[src/rtl/time_keeper_if.sv]
`default_nettype none
// ============================================================================
// Module      : time_keeper_if
// Description : Signal bundle between the time-entry/display side (master)
//               and the time_keeper counter (slave).
//               master drives : run, load, set_* BCD digits
//               slave drives  : current-time BCD digits, sec_tick,
//                               day_wrap, load_err
// Revision    : 1.0 - initial release
// ============================================================================
interface time_keeper_if;
  logic       run;
  logic       load;
  logic [3:0] set_hrstens;
  logic [3:0] set_hrsones;
  logic [3:0] set_mintens;
  logic [3:0] set_minones;
  logic [3:0] set_sectens;
  logic [3:0] set_secones;
  logic [3:0] hrstens;
  logic [3:0] hrsones;
  logic [3:0] mintens;
  logic [3:0] minones;
  logic [3:0] sectens;
  logic [3:0] secones;
  logic       sec_tick;
  logic       day_wrap;
  logic       load_err;

  modport master (
    output run, load,
    output set_hrstens, set_hrsones, set_mintens,
    output set_minones, set_sectens, set_secones,
    input  hrstens, hrsones, mintens, minones, sectens, secones,
    input  sec_tick, day_wrap, load_err
  );

  modport slave (
    input  run, load,
    input  set_hrstens, set_hrsones, set_mintens,
    input  set_minones, set_sectens, set_secones,
    output hrstens, hrsones, mintens, minones, sectens, secones,
    output sec_tick, day_wrap, load_err
  );
endinterface
`default_nettype wire

[src/rtl/time_keeper.sv]
`default_nettype none
// ============================================================================
// Module      : time_keeper
// Description : Time-of-day counter (HH:MM:SS, six BCD digits). Captures the
//               entry-stage digits on a validated load strobe and advances
//               once per second while run is high. The 1 Hz tick comes from
//               an internal prescaler of TICK_DIV system-clock cycles.
// Ports       : clk    - system clock, rising edge
//               rst_n  - asynchronous active-low reset
//               tk     - time_keeper_if.slave: run/load/set_* in,
//                        time digits and sec_tick/day_wrap/load_err out
// Revision    : 1.0 - initial release
// ============================================================================
module time_keeper #(
  parameter int TICK_DIV = 100000000
) (
  input  wire logic    clk,
  input  wire logic    rst_n,
  time_keeper_if.slave tk
);

  localparam int                 c_DIV_W   = $clog2(TICK_DIV);
  localparam logic [c_DIV_W-1:0] c_DIV_MAX = c_DIV_W'(TICK_DIV - 1);

  logic [c_DIV_W-1:0] r_div;
  logic [3:0]         r_hrstens, r_hrsones, r_mintens, r_minones, r_sectens, r_secones;
  logic               r_sec_tick, r_day_wrap, r_load_err;

  logic               w_valid, w_load_ok, w_load_bad, w_tick, w_at_max;
  logic [c_DIV_W-1:0] w_div_nxt;
  logic [3:0]         w_hrstens, w_hrsones, w_mintens, w_minones, w_sectens, w_secones;
  logic               w_c0, w_c1, w_c2, w_c3;

  // Hours <= 23 is checked digit-wise so no multiply is needed.
  assign w_valid = (tk.set_hrstens <= 4'd2) && (tk.set_hrsones <= 4'd9) &&
                   ((tk.set_hrstens < 4'd2) || (tk.set_hrsones <= 4'd3)) &&
                   (tk.set_mintens <= 4'd5) && (tk.set_minones <= 4'd9) &&
                   (tk.set_sectens <= 4'd5) && (tk.set_secones <= 4'd9);

  assign w_load_ok  = tk.load &  w_valid;
  assign w_load_bad = tk.load & ~w_valid;

  // A rejected load is transparent to counting; only an accepted one
  // suppresses the tick and restarts the prescaler.
  assign w_tick   = tk.run && (r_div == c_DIV_MAX) && !w_load_ok;

  assign w_at_max = (r_hrstens == 4'd2) && (r_hrsones == 4'd3) &&
                    (r_mintens == 4'd5) && (r_minones == 4'd9) &&
                    (r_sectens == 4'd5) && (r_secones == 4'd9);

  always_comb begin
    w_div_nxt = r_div;
    if (!tk.run || w_load_ok || (r_div == c_DIV_MAX)) begin
      w_div_nxt = '0;
    end else begin
      w_div_nxt = r_div + c_DIV_W'(1);
    end
  end

  // One-second BCD ripple increment of the current time.
  always_comb begin
    w_c0      = (r_secones == 4'd9);
    w_c1      = w_c0 && (r_sectens == 4'd5);
    w_c2      = w_c1 && (r_minones == 4'd9);
    w_c3      = w_c2 && (r_mintens == 4'd5);

    w_secones = w_c0 ? 4'd0 : r_secones + 4'd1;
    w_sectens = r_sectens;
    w_minones = r_minones;
    w_mintens = r_mintens;
    w_hrsones = r_hrsones;
    w_hrstens = r_hrstens;

    if (w_c0) w_sectens = (r_sectens == 4'd5) ? 4'd0 : r_sectens + 4'd1;
    if (w_c1) w_minones = (r_minones == 4'd9) ? 4'd0 : r_minones + 4'd1;
    if (w_c2) w_mintens = (r_mintens == 4'd5) ? 4'd0 : r_mintens + 4'd1;
    if (w_c3) begin
      if ((r_hrstens == 4'd2) && (r_hrsones == 4'd3)) begin
        w_hrstens = 4'd0;
        w_hrsones = 4'd0;
      end else if (r_hrsones == 4'd9) begin
        w_hrsones = 4'd0;
        w_hrstens = r_hrstens + 4'd1;
      end else begin
        w_hrsones = r_hrsones + 4'd1;
      end
    end
  end

  always_ff @(posedge clk or negedge rst_n) begin
    if (!rst_n) begin
      r_div      <= '0;
      r_hrstens  <= 4'd0;
      r_hrsones  <= 4'd0;
      r_mintens  <= 4'd0;
      r_minones  <= 4'd0;
      r_sectens  <= 4'd0;
      r_secones  <= 4'd0;
      r_sec_tick <= 1'b0;
      r_day_wrap <= 1'b0;
      r_load_err <= 1'b0;
    end else begin
      r_div      <= w_div_nxt;
      r_sec_tick <= w_tick;
      r_day_wrap <= w_tick && w_at_max;
      r_load_err <= w_load_bad;
      if (w_load_ok) begin
        r_hrstens <= tk.set_hrstens;
        r_hrsones <= tk.set_hrsones;
        r_mintens <= tk.set_mintens;
        r_minones <= tk.set_minones;
        r_sectens <= tk.set_sectens;
        r_secones <= tk.set_secones;
      end else if (w_tick) begin
        r_hrstens <= w_hrstens;
        r_hrsones <= w_hrsones;
        r_mintens <= w_mintens;
        r_minones <= w_minones;
        r_sectens <= w_sectens;
        r_secones <= w_secones;
      end
    end
  end

  assign tk.hrstens  = r_hrstens;
  assign tk.hrsones  = r_hrsones;
  assign tk.mintens  = r_mintens;
  assign tk.minones  = r_minones;
  assign tk.sectens  = r_sectens;
  assign tk.secones  = r_secones;
  assign tk.sec_tick = r_sec_tick;
  assign tk.day_wrap = r_day_wrap;
  assign tk.load_err = r_load_err;

endmodule
`default_nettype wire

[src/flat_wrapper.sv]
// flat-port wrapper written by rule: the top's interface ports become plain ports
module time_keeper_flat 
#(
  parameter int TICK_DIV = 100000000
)
  (clk, rst_n, tk_run, tk_load, tk_set_hrstens, tk_set_hrsones, tk_set_mintens, tk_set_minones, tk_set_sectens, tk_set_secones, tk_hrstens, tk_hrsones, tk_mintens, tk_minones, tk_sectens, tk_secones, tk_sec_tick, tk_day_wrap, tk_load_err);
  time_keeper_if tk_i ();
  input  wire logic clk;
  input  wire logic rst_n;
  input wire logic [$bits(tk_i.run)-1:0] tk_run;
  input wire logic [$bits(tk_i.load)-1:0] tk_load;
  input wire logic [$bits(tk_i.set_hrstens)-1:0] tk_set_hrstens;
  input wire logic [$bits(tk_i.set_hrsones)-1:0] tk_set_hrsones;
  input wire logic [$bits(tk_i.set_mintens)-1:0] tk_set_mintens;
  input wire logic [$bits(tk_i.set_minones)-1:0] tk_set_minones;
  input wire logic [$bits(tk_i.set_sectens)-1:0] tk_set_sectens;
  input wire logic [$bits(tk_i.set_secones)-1:0] tk_set_secones;
  output wire logic [$bits(tk_i.hrstens)-1:0] tk_hrstens;
  output wire logic [$bits(tk_i.hrsones)-1:0] tk_hrsones;
  output wire logic [$bits(tk_i.mintens)-1:0] tk_mintens;
  output wire logic [$bits(tk_i.minones)-1:0] tk_minones;
  output wire logic [$bits(tk_i.sectens)-1:0] tk_sectens;
  output wire logic [$bits(tk_i.secones)-1:0] tk_secones;
  output wire logic [$bits(tk_i.sec_tick)-1:0] tk_sec_tick;
  output wire logic [$bits(tk_i.day_wrap)-1:0] tk_day_wrap;
  output wire logic [$bits(tk_i.load_err)-1:0] tk_load_err;
  assign tk_i.run = tk_run;
  assign tk_i.load = tk_load;
  assign tk_i.set_hrstens = tk_set_hrstens;
  assign tk_i.set_hrsones = tk_set_hrsones;
  assign tk_i.set_mintens = tk_set_mintens;
  assign tk_i.set_minones = tk_set_minones;
  assign tk_i.set_sectens = tk_set_sectens;
  assign tk_i.set_secones = tk_set_secones;
  assign tk_hrstens = tk_i.hrstens;
  assign tk_hrsones = tk_i.hrsones;
  assign tk_mintens = tk_i.mintens;
  assign tk_minones = tk_i.minones;
  assign tk_sectens = tk_i.sectens;
  assign tk_secones = tk_i.secones;
  assign tk_sec_tick = tk_i.sec_tick;
  assign tk_day_wrap = tk_i.day_wrap;
  assign tk_load_err = tk_i.load_err;
  time_keeper #(.TICK_DIV(TICK_DIV)) u_core (.clk(clk), .rst_n(rst_n), .tk(tk_i));
endmodule
[config.mk]
export PLATFORM = asap7
export DESIGN_NAME = time_keeper_flat
export DESIGN_NICKNAME = d
export VERILOG_FILES = /design/src/rtl/time_keeper_if.sv /design/src/rtl/time_keeper.sv /design/src/flat_wrapper.sv
export SDC_FILE = /design/constraint.sdc
export NUM_CORES = 1
export LEC_CHECK = 0
export BUFFER_PORTS_ARGS = -buffer_cell BUFx2_ASAP7_75t_R
export CORE_MARGIN = 1
export CORE_UTILIZATION = 60
export CORNER = WC
export CTS_CLUSTER_DIAMETER = 20
export DETAILED_ROUTE_END_ITERATION = 6
export PLACE_DENSITY = 0.88
export SLEW_MARGIN = 30
export SYNTH_ARGS = -nofsm -noshare
export SYNTH_HDL_FRONTEND = slang
export SYNTH_SLANG_ARGS = --single-unit
[constraint.sdc]
# times in ps, capacitances in fF
create_clock -name clk -period 1570 [get_ports clk]
set_input_delay 0 -clock clk [delete_from_list [all_inputs] [get_ports clk]]
set_output_delay 0 -clock clk [all_outputs]
set_load 1 [all_outputs]
== Word-level counts from Yosys, hierarchy flattened ==
Index checks and enable logic that the tools add are counted.

* Bits in registers: 54
* Word-level logic and storage cells: 95
* Output and inout bits: 27
* Input bits: 28

* Add/subtract/negate cells: 7
* Magnitude comparators: 8
* Mux-type cells: 26
* Reduce and logical (&&, ||, !) cells: 33
* Equal/unequal tests: 8
* Bitwise logic cells: 3

{| class="wikitable"
|+ Operators by type and width
! cell !! number
|-
| $mux 4 || 25
|-
| $add 27x1->27 const B || 1
|-
| $eq 27x27->1 const B || 1
|-
| $mux 27 || 1
|-
| $add 4x1->4 const B || 6
|-
| $logic_and 1x1->1 || 17
|-
| $eq 4x4->1 const B || 3
|-
| $le 4x4->1 const B || 3
|-
| $reduce_bool 2->1 || 5
|-
| $eq 4x2->1 const B || 2
|-
| $eq 4x3->1 const B || 2
|-
| $le 4x2->1 const B || 2
|-
| $le 4x3->1 const B || 2
|-
| $reduce_and 2->1 || 4
|-
| $lt 4x2->1 const B || 1
|-
| $logic_or 1x1->1 || 3
|-
| $reduce_and 3->1 || 1
|-
| $reduce_bool 3->1 || 1
|-
| $and 1x1->1 || 2
|-
| $logic_not 1->1 || 2
|-
| $not 1->1 || 1
|}

== Logic depth before layout (Yosys ltp) ==
Gate-level depths: netlist of the first run.

* Word-level depth: 12
* Mapped depth: 9
* Depth with buffers taken out: 6

== Worst setup path after synthesis of the first run ==
OpenSTA, ideal clock, no wires.

* Path type: flip-flop to flip-flop
* Start point: register u_core.r_div[13]
* End point: register u_core.r_hrsones[0] (netlist: u_core.tk.hrsones[0])
* Setup time: 10.6 ps
* Buffers on the path: 2
* Cell stages (with the launch flop): 9
* Setup slack: 1012.0 ps
* Required time: 1559.4 ps
* Data arrival time: 547.5 ps
* Period minus slack after synthesis: 558.0 ps
* Cell sequence: DFFASRHQNx1 > OR4x1 > OR3x1 > OR4x1 > OR4x1 > BUFx6f > OR3x1 > OA211x2 > BUFx6f

* Longest elaborated chain between the ends: 5

{| class="wikitable"
|+ Ends and longest elaborated chain
! what !! RTL line !! text
|-
| start: declaration || time_keeper.sv:25 || <nowiki>logic [c_DIV_W-1:0] r_div;</nowiki>
|-
| start signal: assignment || time_keeper.sv:103 || <nowiki>r_div <= w_div_nxt;</nowiki>
|-
| $eq 27x27->1 || time_keeper.sv:45 || <nowiki>assign w_tick = tk.run && (r_div == c_DIV_MAX) && !w_load_ok;</nowiki>
|-
| $logic_and 1x1->1 (2 in series) || time_keeper.sv:45 ||
|-
| $reduce_bool 2->1 (no source line) || - ||
|-
| $reduce_and 2->1 (no source line) || - ||
|-
| end signal: assignment || time_keeper.sv:109 || <nowiki>r_hrsones <= tk.set_hrsones;</nowiki>
|-
| end signal: assignment || time_keeper.sv:116 || <nowiki>r_hrsones <= w_hrsones;</nowiki>
|-
| end: declaration || time_keeper.sv:26 || <nowiki>logic [3:0] r_hrstens, r_hrsones, r_mintens, r_minones, r_sectens, r_secones;</nowiki>
|}

No other way between the ends.
A chain may end at the register's enable or synchronous reset.

== Worst setup path after layout of the first run ==
* Start point: register u_core.r_div[0]
* End point: register u_core.r_hrsones[0] (netlist: u_core.tk.hrsones[0])

The elaborated chain is that of the path after synthesis.

==> results.txt, run 1 <==
The worst setup slack for register-to-register paths is 954 ps. Of the cells placed in the final design, the portion with a size suffix greater than 1 is 0.388. The die is 11.3 um wide. The largest individual stage delay along the critical path comes from the cell DFFASRHQNx1_ASAP7_75t_R. The routed length per instance is 1.92 um. The die area is 127 um2. The flow ran to the end, and the final reports show no timing, DRC or antenna violations. After synthesis, the mean cell area works out to 0.137 um2. Clock latency on the worst-skew pair, taken at its later pin, is 92 ps. The critical path is of the reg -> reg type. In this run the worst path has a maximum fanout of 9.

The worst-case clock buffer depth came out at 2. The type of the most critical hold path is in -> async. The wire length of the first global-routing pass came out at 1850 um. The CTS buffer count is 5. Once detailed placement completed, the half-perimeter wirelength came to 792 um. The largest single stage delay on the critical path is 131 ps. The residual antenna-violating net count after detailed routing is 0. The summed instance area of the synthesized netlist is 51.4 um2. Synthesis produced 374 cells. Setup repair after global routing left no endpoint under its margin. Of all cell types, the one taking the most synthesized area is DFFASRHQNx1_ASAP7_75t_R. The kind of launch point of the worst setup path is a flip-flop.

In this run the cell area measured after placement is 58.3 um2. The count of buffers inserted at the top-level ports came out at 54. The net count reported at finish is 565.

The number of hold violations in the final report was 0. The DRC violations left came out at 0. The critical register-to-register path endpoint is u_core.tk.hrsones[0]$_DFFE_PN0P_. The cell leakage power is 643 nW. The finished layout cell area came out at 63.5 um2.

In this run the critical register-to-register path is launched from u_core.r_div[0]$_DFF_PN0_. Measured in cells, the most critical reg-to-reg path has a length of 7. For this block, the routed nets add up to 1160 um of wire. Data on the critical path is required at its endpoint by 1665 ps. The via count of the first global-routing pass is 3967. Using the TritonRoute via totals, the vias-per-cell ratio works out to 7.01. The number of placement rows is 33. The least setup slack across all paths after layout is 954 ps. The total power density per cell area is 918 nW/um2. The starting DRC count in detailed routing came out at 135. Adding up every negative setup slack in the final design gives 0 ps. The number of endpoints failing setup at the final stage is 0. After clock tree synthesis, the clock-pin slew on the worst setup and hold paths is 82 ps. The leftover overflow at the end of global routing came out at 0. The post-route minimum period is 616 ps. The detailed router placed 4233 vias in this run. The period utilization is 0.392. Before antenna repair, the detailed router went through 6 iterations. The endpoint class of the critical path is a flip-flop. The root buffer cell chosen for the clock tree is BUFx2_ASAP7_75t_R. The actual slew at the worst max-slew pin came out at 171 ps. The peak supply drop is 0.384 mV. The maximum achievable frequency is 1.62 GHz. The core outline area came out at 81.8 um2. The largest net degree at the start of global routing came out at 37. The proportion of register bits with asynchronous set or reset after synthesis is 1.00. The signed area change from the synthesized netlist to the final layout came out at 23.5%. For this run, the total global-route usage over all layers was measured as 0.112. The fraction of synthesized cell area taken by the top area cell type is 0.398. Max-cap violations in this run came to 0. The setup skew after layout is 13.8 ps.

The height of the die came out at 11.3 um. The count of pins over their slew limit came out at 0. The number of levels in the clock H-tree came out at 2. The placer congestion estimate came out at 0.569.

Post-CTS repair changed the size of 0 cells. The most used flip-flop cell after synthesis is DFFASRHQNx1_ASAP7_75t_R. The worst slack after detailed placement came out at 989 ps.

The number of warnings printed during yosys synthesis is 1. The sequential cell area fraction in the yosys report is 0.398. The signal on the critical path passes through OR4x1 > OR2x6 > OR4x1 > OR4x1 > OR3x1 > OA211x2 > BUFx2.

In the synthesized netlist, the cells that appear most often are 54 x DFFASRHQNx1_ASAP7_75t_R, 40 x INVx1_ASAP7_75t_R, 32 x OR3x1_ASAP7_75t_R, 30 x AND3x1_ASAP7_75t_R, 27 x NAND2x1_ASAP7_75t_R. 55 I/O pins were placed. The number of setup buffers added after CTS came out at 0. By area the synthesized netlist is led by DFFASRHQNx1_ASAP7_75t_R 40%, OR3x1_ASAP7_75t_R 5.4%, AND3x1_ASAP7_75t_R 5.1%. TritonCTS built the clock tree.

Synthesis instantiated 45 different standard cells from the library. The tightest slew margin relative to the limit came out at 0.464. The effective utilization at floorplan came out at 0.628. Among all cell types in the netlist, the one instantiated most often is DFFASRHQNx1_ASAP7_75t_R.

The critical path data arrival time is 711 ps. Clock tree synthesis found a total of 54 sinks. By instance count, the cell type seen most on the critical path is OR4x1_ASAP7_75t_R. The total inserted antenna cells came out at 0. The synthesized design contains 54 register bits.
-- sequential cells by signal (all words and copies together), names as in the netlist --
name                cells
u_core.tk.sec_tick      1
u_core.tk.sectens       4
u_core.tk.load_err      1
u_core.tk.secones       4
u_core.tk.hrstens       4
u_core.tk.mintens       4
u_core.tk.minones       4
u_core.tk.hrsones       4
u_core.tk.day_wrap      1
u_core.r_div           27
-- worst max-delay path, delay by kind of cell, from the launching register on --
family	cells	cell delay, ps
compound gates	1	57
buf+inv	1	31
flops	1	131
simple gates	5	402
-- stage by stage --
step / instances / hold slack (ps) / util / power, mW
floorplan: 427 / -28.2 / - / 0.0372
global placement: 532 / 25.9 / 0.709 / 0.0404
detailed placement: 535 / 26.0 / 0.713 / 0.0408
CTS: 603 / 0.666 / 0.775 / 0.0577
global route: 604 / 1.18 / 0.776 / 0.0602
finish: 604 / 1.86 / 0.776 / 0.0583
-- final cells by class --
cell class	instances	area [um2]
Inverter	43	1.94
Clock buffer	6	0.539
Sequential cell	54	20.5
Timing Repair Buffer	119	8.79
Fill cell	379	18.3
Tap cell	66	1.92
Multi-Input combinational cell	260	27.3
Clock inverter	2	0.204
Tie cell	54	2.36
-- cell usage in the layout, fill, tap and decap left out, types with 2 or more instances in the layout --
master	instances
OR5x1_ASAP7_75t_R	5
AND5x1_ASAP7_75t_R	7
OR2x2_ASAP7_75t_R	16
AOI21x1_ASAP7_75t_R	6
AO31x2_ASAP7_75t_R	2
TIEHIx1_ASAP7_75t_R	54
OA211x2_ASAP7_75t_R	6
DFFASRHQNx1_ASAP7_75t_R	54
NAND2x1_ASAP7_75t_R	27
AND3x1_ASAP7_75t_R	30
OA21x2_ASAP7_75t_R	14
AND2x2_ASAP7_75t_R	13
BUFx2_ASAP7_75t_R	120
AO221x1_ASAP7_75t_R	2
BUFx3_ASAP7_75t_R	2
NOR2x1_ASAP7_75t_R	11
BUFx4f_ASAP7_75t_R	2
XOR2x2_ASAP7_75t_R	4
OA22x2_ASAP7_75t_R	3
AO21x1_ASAP7_75t_R	17
INVx1_ASAP7_75t_R	40
NAND3x1_ASAP7_75t_R	2
NOR3x1_ASAP7_75t_R	2
XNOR2x2_ASAP7_75t_R	10
OAI21x1_ASAP7_75t_R	4
INVx2_ASAP7_75t_R	2
AND4x1_ASAP7_75t_R	13
OR4x2_ASAP7_75t_R	4
OR4x1_ASAP7_75t_R	17
OR3x1_ASAP7_75t_R	32
-- report_power, final --
part	internal, mW	switching, mW
clock	0.00499	0.0105
sequential	0.0232	0.00217
combinational	0.00901	0.00770
total	0.0372	0.0204
-- worst max-delay path by stage --
stage	start	to	slack, ps	cells after the start
3_3_place_gp	u_core.r_div[0]$_DFF_PN0_	u_core.tk.hrstens[3]$_DFFE_PN0P_	998	6
5_1_grt	u_core.r_div[0]$_DFF_PN0_	u_core.tk.hrsones[0]$_DFFE_PN0P_	938	7
4_1_cts	u_core.r_div[0]$_DFF_PN0_	u_core.tk.hrsones[0]$_DFFE_PN0P_	955	7
3_5_place_dp	u_core.r_div[0]$_DFF_PN0_	u_core.tk.hrstens[3]$_DFFE_PN0P_	989	6
2_1_floorplan	u_core.r_div[13]$_DFF_PN0_	u_core.tk.hrsones[0]$_DFFE_PN0P_	1012	8
6_report	u_core.r_div[0]$_DFF_PN0_	u_core.tk.hrsones[0]$_DFFE_PN0P_	954	7
-- per-layer routing --
layer,routed length [um],global-route usage,part of all wire
M7,0,0,0
M6,2,0,0.0017
M5,41,0.0268,0.035
M4,130,0.0190,0.11
M3,636,0.251,0.55
M2,351,0.242,0.30
-- cell families after synthesis --
group	Yosys count	synth area share
AND/OR/NAND/NOR	184	0.345
buffers and inverters	59	0.0704
AO/OA/AOI/OAI	62	0.142
flip-flops	54	0.398
XOR/XNOR	14	0.0437
other	1	0.000851
-- what timing repair did --
item,in CTS,in global routing
hold buffers,60,1
endpoints found under the hold margin,47,1
endpoints found under the setup margin,0,0
No activity file was read; power rests on OpenSTA's default activity.
==> run 2, diff against run 1 <==
--- a/config.mk
+++ b/config.mk
@@ -7,11 +7,11 @@
 export LEC_CHECK = 0
 export BUFFER_PORTS_ARGS = -buffer_cell BUFx2_ASAP7_75t_R
 export CORE_MARGIN = 1
-export CORE_UTILIZATION = 60
+export CORE_UTILIZATION = 58
 export CORNER = WC
 export CTS_CLUSTER_DIAMETER = 20
 export DETAILED_ROUTE_END_ITERATION = 6
-export PLACE_DENSITY = 0.88
+export PLACE_DENSITY = 0.86
 export SLEW_MARGIN = 30
 export SYNTH_ARGS = -nofsm -noshare
 export SYNTH_HDL_FRONTEND = slang
==> constraint.sdc (replaced) <==
# times in ps, capacitances in fF
create_clock -name clk -period 580 [get_ports clk]
set_input_delay 0 -clock clk [delete_from_list [all_inputs] [get_ports clk]]
set_output_delay 0 -clock clk [all_outputs]
set_load 1 [all_outputs]
==> run 2 against run 1 <==
  * Utilization fell by 3.0 points
  * Cell area rose by 0.78%
  * Sequential share of layout area fell by 0.25 points
  * Total power rose to 2.6 times the previous value
  * Final cell count rose by 1.5%
  * Sequential power rose to 2.7 times the previous value
  * Routed wire length fell by 5.6%
  * First-iteration DRC count fell by 39%
  * Clock power rose by 150%
  * Via count rose by 1.5%
  * Critical endpoint is now u_core.tk.hrstens[3]$_DFFE_PN0P_
  * Largest cell class unchanged
  * Largest power group unchanged
  * Highest routed layer is now M5
==> results.txt, run 2 (same netlist as run 1, synthesis figures left out) <==
The per-cell via count in the routed design came to 7.01 (about the same). The effective utilization at floorplan came out at 0.599 (was 0.628). The total power density per cell area came to 2370 nW/um2 (was 918 nW/um2).

The post-cts repair resize count came out at 0 (unchanged). The placed wire-length estimate came out at 813 um (was 792 um). The die area came out at 130 um2 (was 127 um2).

The total of hold buffers inserted after clock tree synthesis is 58 (was 60). The CTS buffer count is 5 (unchanged). The detailed-route via count came to 4298 (was 4233). The cell leakage power came out at 656 nW (was 643 nW). The I/O pin total is 55 (unchanged). The source-to-sink clock delay at the later pin of the worst-skew pair is 89 ps (was 92 ps). The residual antenna-violating net count after detailed routing is 0 (unchanged). Critical path cell sequence: OR3x1 > OR5x2 > OR4x1 > OR4x1 > OR4x1 > OAI21x1 (was OR4x1 > OR2x6 > OR4x1 > OR4x1 > OR3x1 > OA211x2 > BUFx2). The final total negative setup slack was 0 ps (unchanged). The actual slew at the worst max-slew pin came out at 175 ps (was 171 ps). The wire length of the first global-routing pass came out at 1770 um (was 1850 um). The number of endpoints failing setup at the final stage was 0 (unchanged). The kind of launch point of the worst setup path is a flip-flop (unchanged). The type of the worst setup path is reg -> reg (unchanged). The share of post-route cells with drive strength above 1 is 0.396 (was 0.388).

The number of hold violations in the final report came out at 0 (unchanged). The signed area change from the synthesized netlist to the final layout came out at 24.5% (was 23.5%). The buffer cell driving the clock tree root is BUFx2_ASAP7_75t_R (unchanged). The count of buffers inserted at the top-level ports is 54 (unchanged). The routed length per instance came to 1.79 um (was 1.92 um).

The setup skew after layout came to 10.7 ps (was 13.8 ps). The area occupied by multi-input gates came to 27.3 um2 (unchanged). The endpoint class of the critical path is a flip-flop (unchanged). The type of the most critical hold path is in -> reg (was in -> async). The TritonCTS clock tree is done (unchanged). The peak supply drop came out at 0.848 mV (was 0.384 mV).

The routed wire length was 1100 um (was 1160 um). The height of the die was 11.4 um (was 11.3 um). The cell repeated most along the worst path is OR4x1_ASAP7_75t_R (unchanged). The net count reported at finish came out at 573 (was 565). The clock sink count came to 54 (unchanged). The global-route usage over all layers came to 0.100 (was 0.112). The clock-pin slew reported for the worst setup and hold paths after clock tree synthesis came out at 74 ps (was 82 ps). The placer congestion estimate came to 0.587 (was 0.569). The slowest cell on the critical path is DFFASRHQNx1_ASAP7_75t_R (unchanged).

The leftover overflow at the end of global routing is 0 (unchanged). Most frequent cells in the layout: 129 x BUFx2_ASAP7_75t_R, 54 x DFFASRHQNx1_ASAP7_75t_R, 54 x TIEHIx1_ASAP7_75t_R (was 120 x BUFx2_ASAP7_75t_R, 54 x DFFASRHQNx1_ASAP7_75t_R, 54 x TIEHIx1_ASAP7_75t_R). The via count of the first global-routing pass came out at 3933 (was 3967). The total placed instance area came out at 59.1 um2 (was 58.3 um2). The number of placement rows is 34 (was 33). Unrepaired setup endpoints after global routing: no (unchanged).

The required time of the critical path came out at 638 ps (was 1665 ps). The post-route minimum period came to 567 ps (was 616 ps). The number of fill cells in the layout is 404 (was 379). The sequential standard cell area was 20.5 um2 (unchanged).

The maximum achievable frequency came out at 1.76 GHz (was 1.62 GHz). The tightest slew margin relative to the limit came out at 0.454 (was 0.464). The register with the most flip-flops was u_core.r_div (unchanged). The number of flip-flops under the largest register name came out at 27 (unchanged). The number of detailed-route iterations in the first pass came out at 4 (was 6).

The period utilization came out at 0.978 (was 0.392). The number of setup buffers added after CTS is 0 (unchanged). The leading cell type in the layout, fill and taps excluded is BUFx2_ASAP7_75t_R (unchanged). The largest net degree at the start of global routing came out at 38 (was 37). Outcome: complete, no violations (unchanged). The number of maximum-capacitance constraint violations came out at 0 (unchanged). The number of levels in the clock H-tree came out at 2 (unchanged).

The biggest fanout along the worst timing path came to 6 (was 9). The total inserted antenna cells came out at 0 (unchanged). The starting DRC count in detailed routing came to 83 (was 135). The critical path data arrival time came out at 626 ps (was 711 ps). The post-layout utilization of the core came out at 0.746 (was 0.776). The core outline area was 85.8 um2 (was 81.8 um2).

The worst-case clock buffer depth was 2 (unchanged). The DRC violations left came out at 0 (unchanged). The count of pins over their slew limit is 0 (unchanged). The floorplan die width was 11.4 um (was 11.3 um).

The finished layout cell area is 64.0 um2 (was 63.5 um2). The critical path's largest stage delay came out at 130 ps (was 131 ps).
==> run 2: area by class of cell <==
class,count,area share
timing repair buffer,127,0.146
clock inverter,1,0.00114
multi-input combinational,260,0.426
sequential,54,0.320
clock buffer,6,0.00843
tap,68,0.0310
inverter,43,0.0303
tie,54,0.0369
==> run 2: power by group <==
part | switching, mW | internal [mW] | total (mW)
sequential | 0.00540 | 0.0628 | 0.0684
combinational | 0.0207 | 0.0241 | 0.0453
clock | 0.0260 | 0.0122 | 0.0382
total | 0.0521 | 0.0991 | 0.152
==> run 2: metal layers <==
metal / up-vias / global-route usage / wire length, um
M5: 0 / 0.0342 / 44
M3: 342 / 0.218 / 570
M6: 0 / 0 / 0
M4: 51 / 0.0138 / 114
M2: 2294 / 0.220 / 366
M7: - / 0 / 0
M1: 1611 / - / -
==> run 2: final timing paths <==
check,from,to,slack [ps],depth (start not counted)
hold / removal,tk_set_hrsones[3],u_core.tk.hrsones[3]$_DFFE_PN0P_,4,4
hold reg to reg,u_core.tk.hrstens[3]$_DFFE_PN0P_,u_core.tk.hrstens[3]$_DFFE_PN0P_,101,1
min in group asynchronous,rst_n,u_core.tk.hrstens[1]$_DFFE_PN0P_,5,5
max in group asynchronous,rst_n,u_core.tk.sectens[0]$_DFFE_PN0P_,505,5
setup / recovery,u_core.r_div[20]$_DFF_PN0_,u_core.tk.hrstens[3]$_DFFE_PN0P_,13,6
setup reg to reg,u_core.r_div[20]$_DFF_PN0_,u_core.tk.hrstens[3]$_DFFE_PN0P_,13,6
==> run 2: metrics by stage <==
step | instances | worst slack (ps) | hold slack (ps) | power, mW
floorplan | 427 | 22.0 | -28.2 | 0.0999
global placement | 548 | 32.6 | 33.5 | 0.109
detailed placement | 548 | 25.3 | 33.9 | 0.110
CTS | 613 | 14.1 | 2.55 | 0.152
global route | 613 | 3.92 | 1.62 | 0.156
finish | 613 | 12.7 | 4.03 | 0.152
==> run 2: worst max-delay path, delay by kind of cell, from the launching register on <==
kind	cells	cell delay [ps]
AO/OA/AOI/OAI	1	16
flip-flops	1	130
AND/OR/NAND/NOR	5	392
==> run 3, diff against run 2 <==
--- a/config.mk
+++ b/config.mk
@@ -7,11 +7,11 @@
 export LEC_CHECK = 0
 export BUFFER_PORTS_ARGS = -buffer_cell BUFx2_ASAP7_75t_R
 export CORE_MARGIN = 1
-export CORE_UTILIZATION = 58
+export CORE_UTILIZATION = 60
 export CORNER = WC
 export CTS_CLUSTER_DIAMETER = 20
 export DETAILED_ROUTE_END_ITERATION = 6
-export PLACE_DENSITY = 0.86
+export PLACE_DENSITY = 0.88
 export SLEW_MARGIN = 30
 export SYNTH_ARGS = -nofsm -noshare
 export SYNTH_HDL_FRONTEND = slang
==> constraint.sdc (replaced) <==
# times in ps, capacitances in fF
create_clock -name clk -period 690 [get_ports clk]
set_input_delay 0 -clock clk [delete_from_list [all_inputs] [get_ports clk]]
set_output_delay 0 -clock clk [all_outputs]
set_load 1 [all_outputs]
==> run 3 against run 2 <==
  * Clock skew grew 1.7 ps
  * Worst setup slack gained 79 ps
  * Sequential power shrank 15%
  * Non-clock buffer count shrank 12
  * Maximum frequency shrank 5.2%
  * Global-route usage grew 1.2 points
  * Register-to-register slack gained 79 ps
  * Highest routed layer unchanged
==> results.txt, run 3 (same netlist as run 1, synthesis figures left out) <==
Outcome: complete, no violations (unchanged). The endpoint class of the critical path was a flip-flop (unchanged). The share of post-route cells with drive strength above 1 is 0.383 (was 0.396). The signed area change from the synthesized netlist to the final layout is 22.8% (was 24.5%). The setup skew after layout is 12.4 ps (was 10.7 ps).

The floorplan die width came out at 11.3 um (was 11.4 um). The leftover overflow at the end of global routing came out at 0 (unchanged). The first element of the critical path was u_core.r_div[0]$_DFF_PN0_ (was u_core.r_div[20]$_DFF_PN0_). The maximum achievable frequency came out at 1.67 GHz (was 1.76 GHz).

The post-cts repair resize count is 0 (unchanged). The number of maximum-capacitance constraint violations was 0 (unchanged). The placed wire-length estimate came out at 818 um (was 813 um).

The leading cell type in the layout, fill and taps excluded is BUFx2_ASAP7_75t_R (unchanged). The post-placement cell count is 534 (was 548). The finished layout cell area came to 63.1 um2 (was 64.0 um2). The DRC violations left came to 0 (unchanged).

The clock-pin slew reported for the worst setup and hold paths after clock tree synthesis is 71 ps (was 74 ps). The source-to-sink clock delay at the later pin of the worst-skew pair is 89 ps (about the same). The peak supply drop is 0.797 mV (was 0.848 mV). The number of hold violations in the final report came to 0 (unchanged). The I/O pin total is 55 (unchanged). The cell leakage power came out at 638 nW (was 656 nW).

The core outline area is 81.8 um2 (was 85.8 um2). The number of placement rows is 33 (was 34). The CTS buffer count is 5 (unchanged). The count of buffers inserted at the top-level ports is 54 (unchanged).

The effective utilization at floorplan is 0.628 (was 0.599). The tightest slew margin relative to the limit is 0.467 (was 0.454). The required time of the critical path came out at 748 ps (was 638 ps). The worst-case clock buffer depth is 2 (unchanged). The startpoint of the tightest hold check path is tk_set_mintens[2] (was tk_set_hrsones[3]). Unrepaired setup endpoints after global routing: no (unchanged).

The number of levels in the clock H-tree came to 2 (unchanged). The post-route minimum period is 598 ps (was 567 ps). The clock sink count is 54 (unchanged). Most frequent cells in the layout: 116 x BUFx2_ASAP7_75t_R, 54 x DFFASRHQNx1_ASAP7_75t_R, 54 x TIEHIx1_ASAP7_75t_R (was 129 x BUFx2_ASAP7_75t_R, 54 x DFFASRHQNx1_ASAP7_75t_R, 54 x TIEHIx1_ASAP7_75t_R).

The per-cell via count in the routed design is 7.10 (was 7.01). The global-route usage over all layers is 0.113 (was 0.100). The number of endpoints failing setup at the final stage came to 0 (unchanged).

The period utilization came out at 0.867 (was 0.978). The number of detailed-route iterations in the first pass came out at 3 (was 4). The type of the most critical hold path is in -> reg (unchanged).

The wire length of the first global-routing pass came out at 1860 um (was 1770 um). The register with the most flip-flops was u_core.r_div (unchanged). The number of fill cells in the layout came out at 385 (was 404).

The routed length per instance is 1.92 um (was 1.79 um). The residual antenna-violating net count after detailed routing came out at 0 (unchanged). The starting DRC count in detailed routing is 97 (was 83). The TritonCTS clock tree is done (unchanged). The critical path data arrival time is 656 ps (was 626 ps). The start of the worst register-to-register path was u_core.r_div[0]$_DFF_PN0_ (was u_core.r_div[20]$_DFF_PN0_). The total placed instance area is 58.2 um2 (was 59.1 um2). The placer congestion estimate came out at 0.569 (was 0.587). The worst slack after detailed placement is 107 ps (was 25.3 ps).

The number of flip-flops under the largest register name is 27 (unchanged). The count of pins over their slew limit is 0 (unchanged). The kind of launch point of the worst setup path is a flip-flop (unchanged).

The die area is 127 um2 (was 130 um2). The buffer cell driving the clock tree root was BUFx2_ASAP7_75t_R (unchanged). The largest net degree at the start of global routing is 36 (was 38).

The via count of the first global-routing pass came to 4028 (was 3933). The total power density per cell area is 2030 nW/um2 (was 2370 nW/um2). The biggest fanout along the worst timing path came to 9 (was 6). The least setup slack across all paths after layout came out at 91.8 ps (was 12.7 ps). The final total negative setup slack was 0 ps (unchanged). The total inserted antenna cells came out at 0 (unchanged). The detailed-route via count came out at 4252 (was 4298).

The type of the worst setup path was reg -> reg (unchanged). The count of placed standard cells in the final layout, fillers left out came to 599 (was 613). The sum of internal, switching and leakage power came out at 0.128 mW (was 0.152 mW). The routed wire length was 1150 um (was 1100 um). The actual slew at the worst max-slew pin is 171 ps (was 175 ps). The worst hold margin came out at 3.58 ps (was 4.03 ps). The post-layout utilization of the core is 0.771 (was 0.746).

The height of the die is 11.3 um (was 11.4 um). The net count reported at finish came out at 561 (was 573).
-- run 3: cell count changes in the layout (fill, tap and decap cells not counted), sizes merged --
cell  change
BUF      -12
-- run 3: cell type report --
type                            instances  area [um2]  area share
Multi-Input combinational cell        260        27.3       0.432
Sequential cell                        54        20.5       0.324
Timing Repair Buffer                  115        8.53       0.135
Tie cell                               54        2.36      0.0374
Inverter                               43        1.94      0.0307
Tap cell                               66        1.92      0.0305
Clock buffer                            6       0.539     0.00855
Clock inverter                          1      0.0729     0.00116
-- run 3: critical path, stage by stage, from the launching register on --
cell,delay [ps]
DFFASRHQNx1_ASAP7_75t_R,128
OR4x1_ASAP7_75t_R,115
OR2x6_ASAP7_75t_R,66
OR4x1_ASAP7_75t_R,73
OR4x1_ASAP7_75t_R,99
OR4x1_ASAP7_75t_R,72
OAI21x1_ASAP7_75t_R,15
-- run 3: per-layer routing --
metal,track usage,up-vias,wire length (um),share of wire
M4,0.0271,44,139,0.12
M7,0,-,0,0
M1,-,1587,-,-
M3,0.249,356,615,0.53
M5,0.0305,0,40,0.035
M6,0,0,0,0
M2,0.239,2265,357,0.31
-- run 3: final timing paths --
| check | end | slack (ps) | cells after the start |
|---|---|---|---|
| setup reg to reg | u_core.tk.hrstens[3]$_DFFE_PN0P_ | 92 | 6 |
| hold / removal | u_core.tk.mintens[2]$_DFFE_PN0P_ | 4 | 4 |
| max in group asynchronous | u_core.tk.mintens[3]$_DFFE_PN0P_ | 613 | 5 |
| setup / recovery | u_core.tk.hrstens[3]$_DFFE_PN0P_ | 92 | 6 |
| hold reg to reg | u_core.tk.hrstens[3]$_DFFE_PN0P_ | 100 | 1 |
| min in group asynchronous | u_core.tk.load_err$_DFF_PN0_ | 12 | 5 |
-- run 3: where the power goes --
part | internal (mW) | switching, mW
Combinational | 0.0201 | 0.0173
Sequential | 0.0528 | 0.00504
Clock | 0.0102 | 0.0218
Total | 0.0831 | 0.0441
-- run 3: timing repair --
action	4_1_cts	5_1_grt
endpoints found under the hold margin	63	1
setup buffers	0	0
hold buffers	57	1
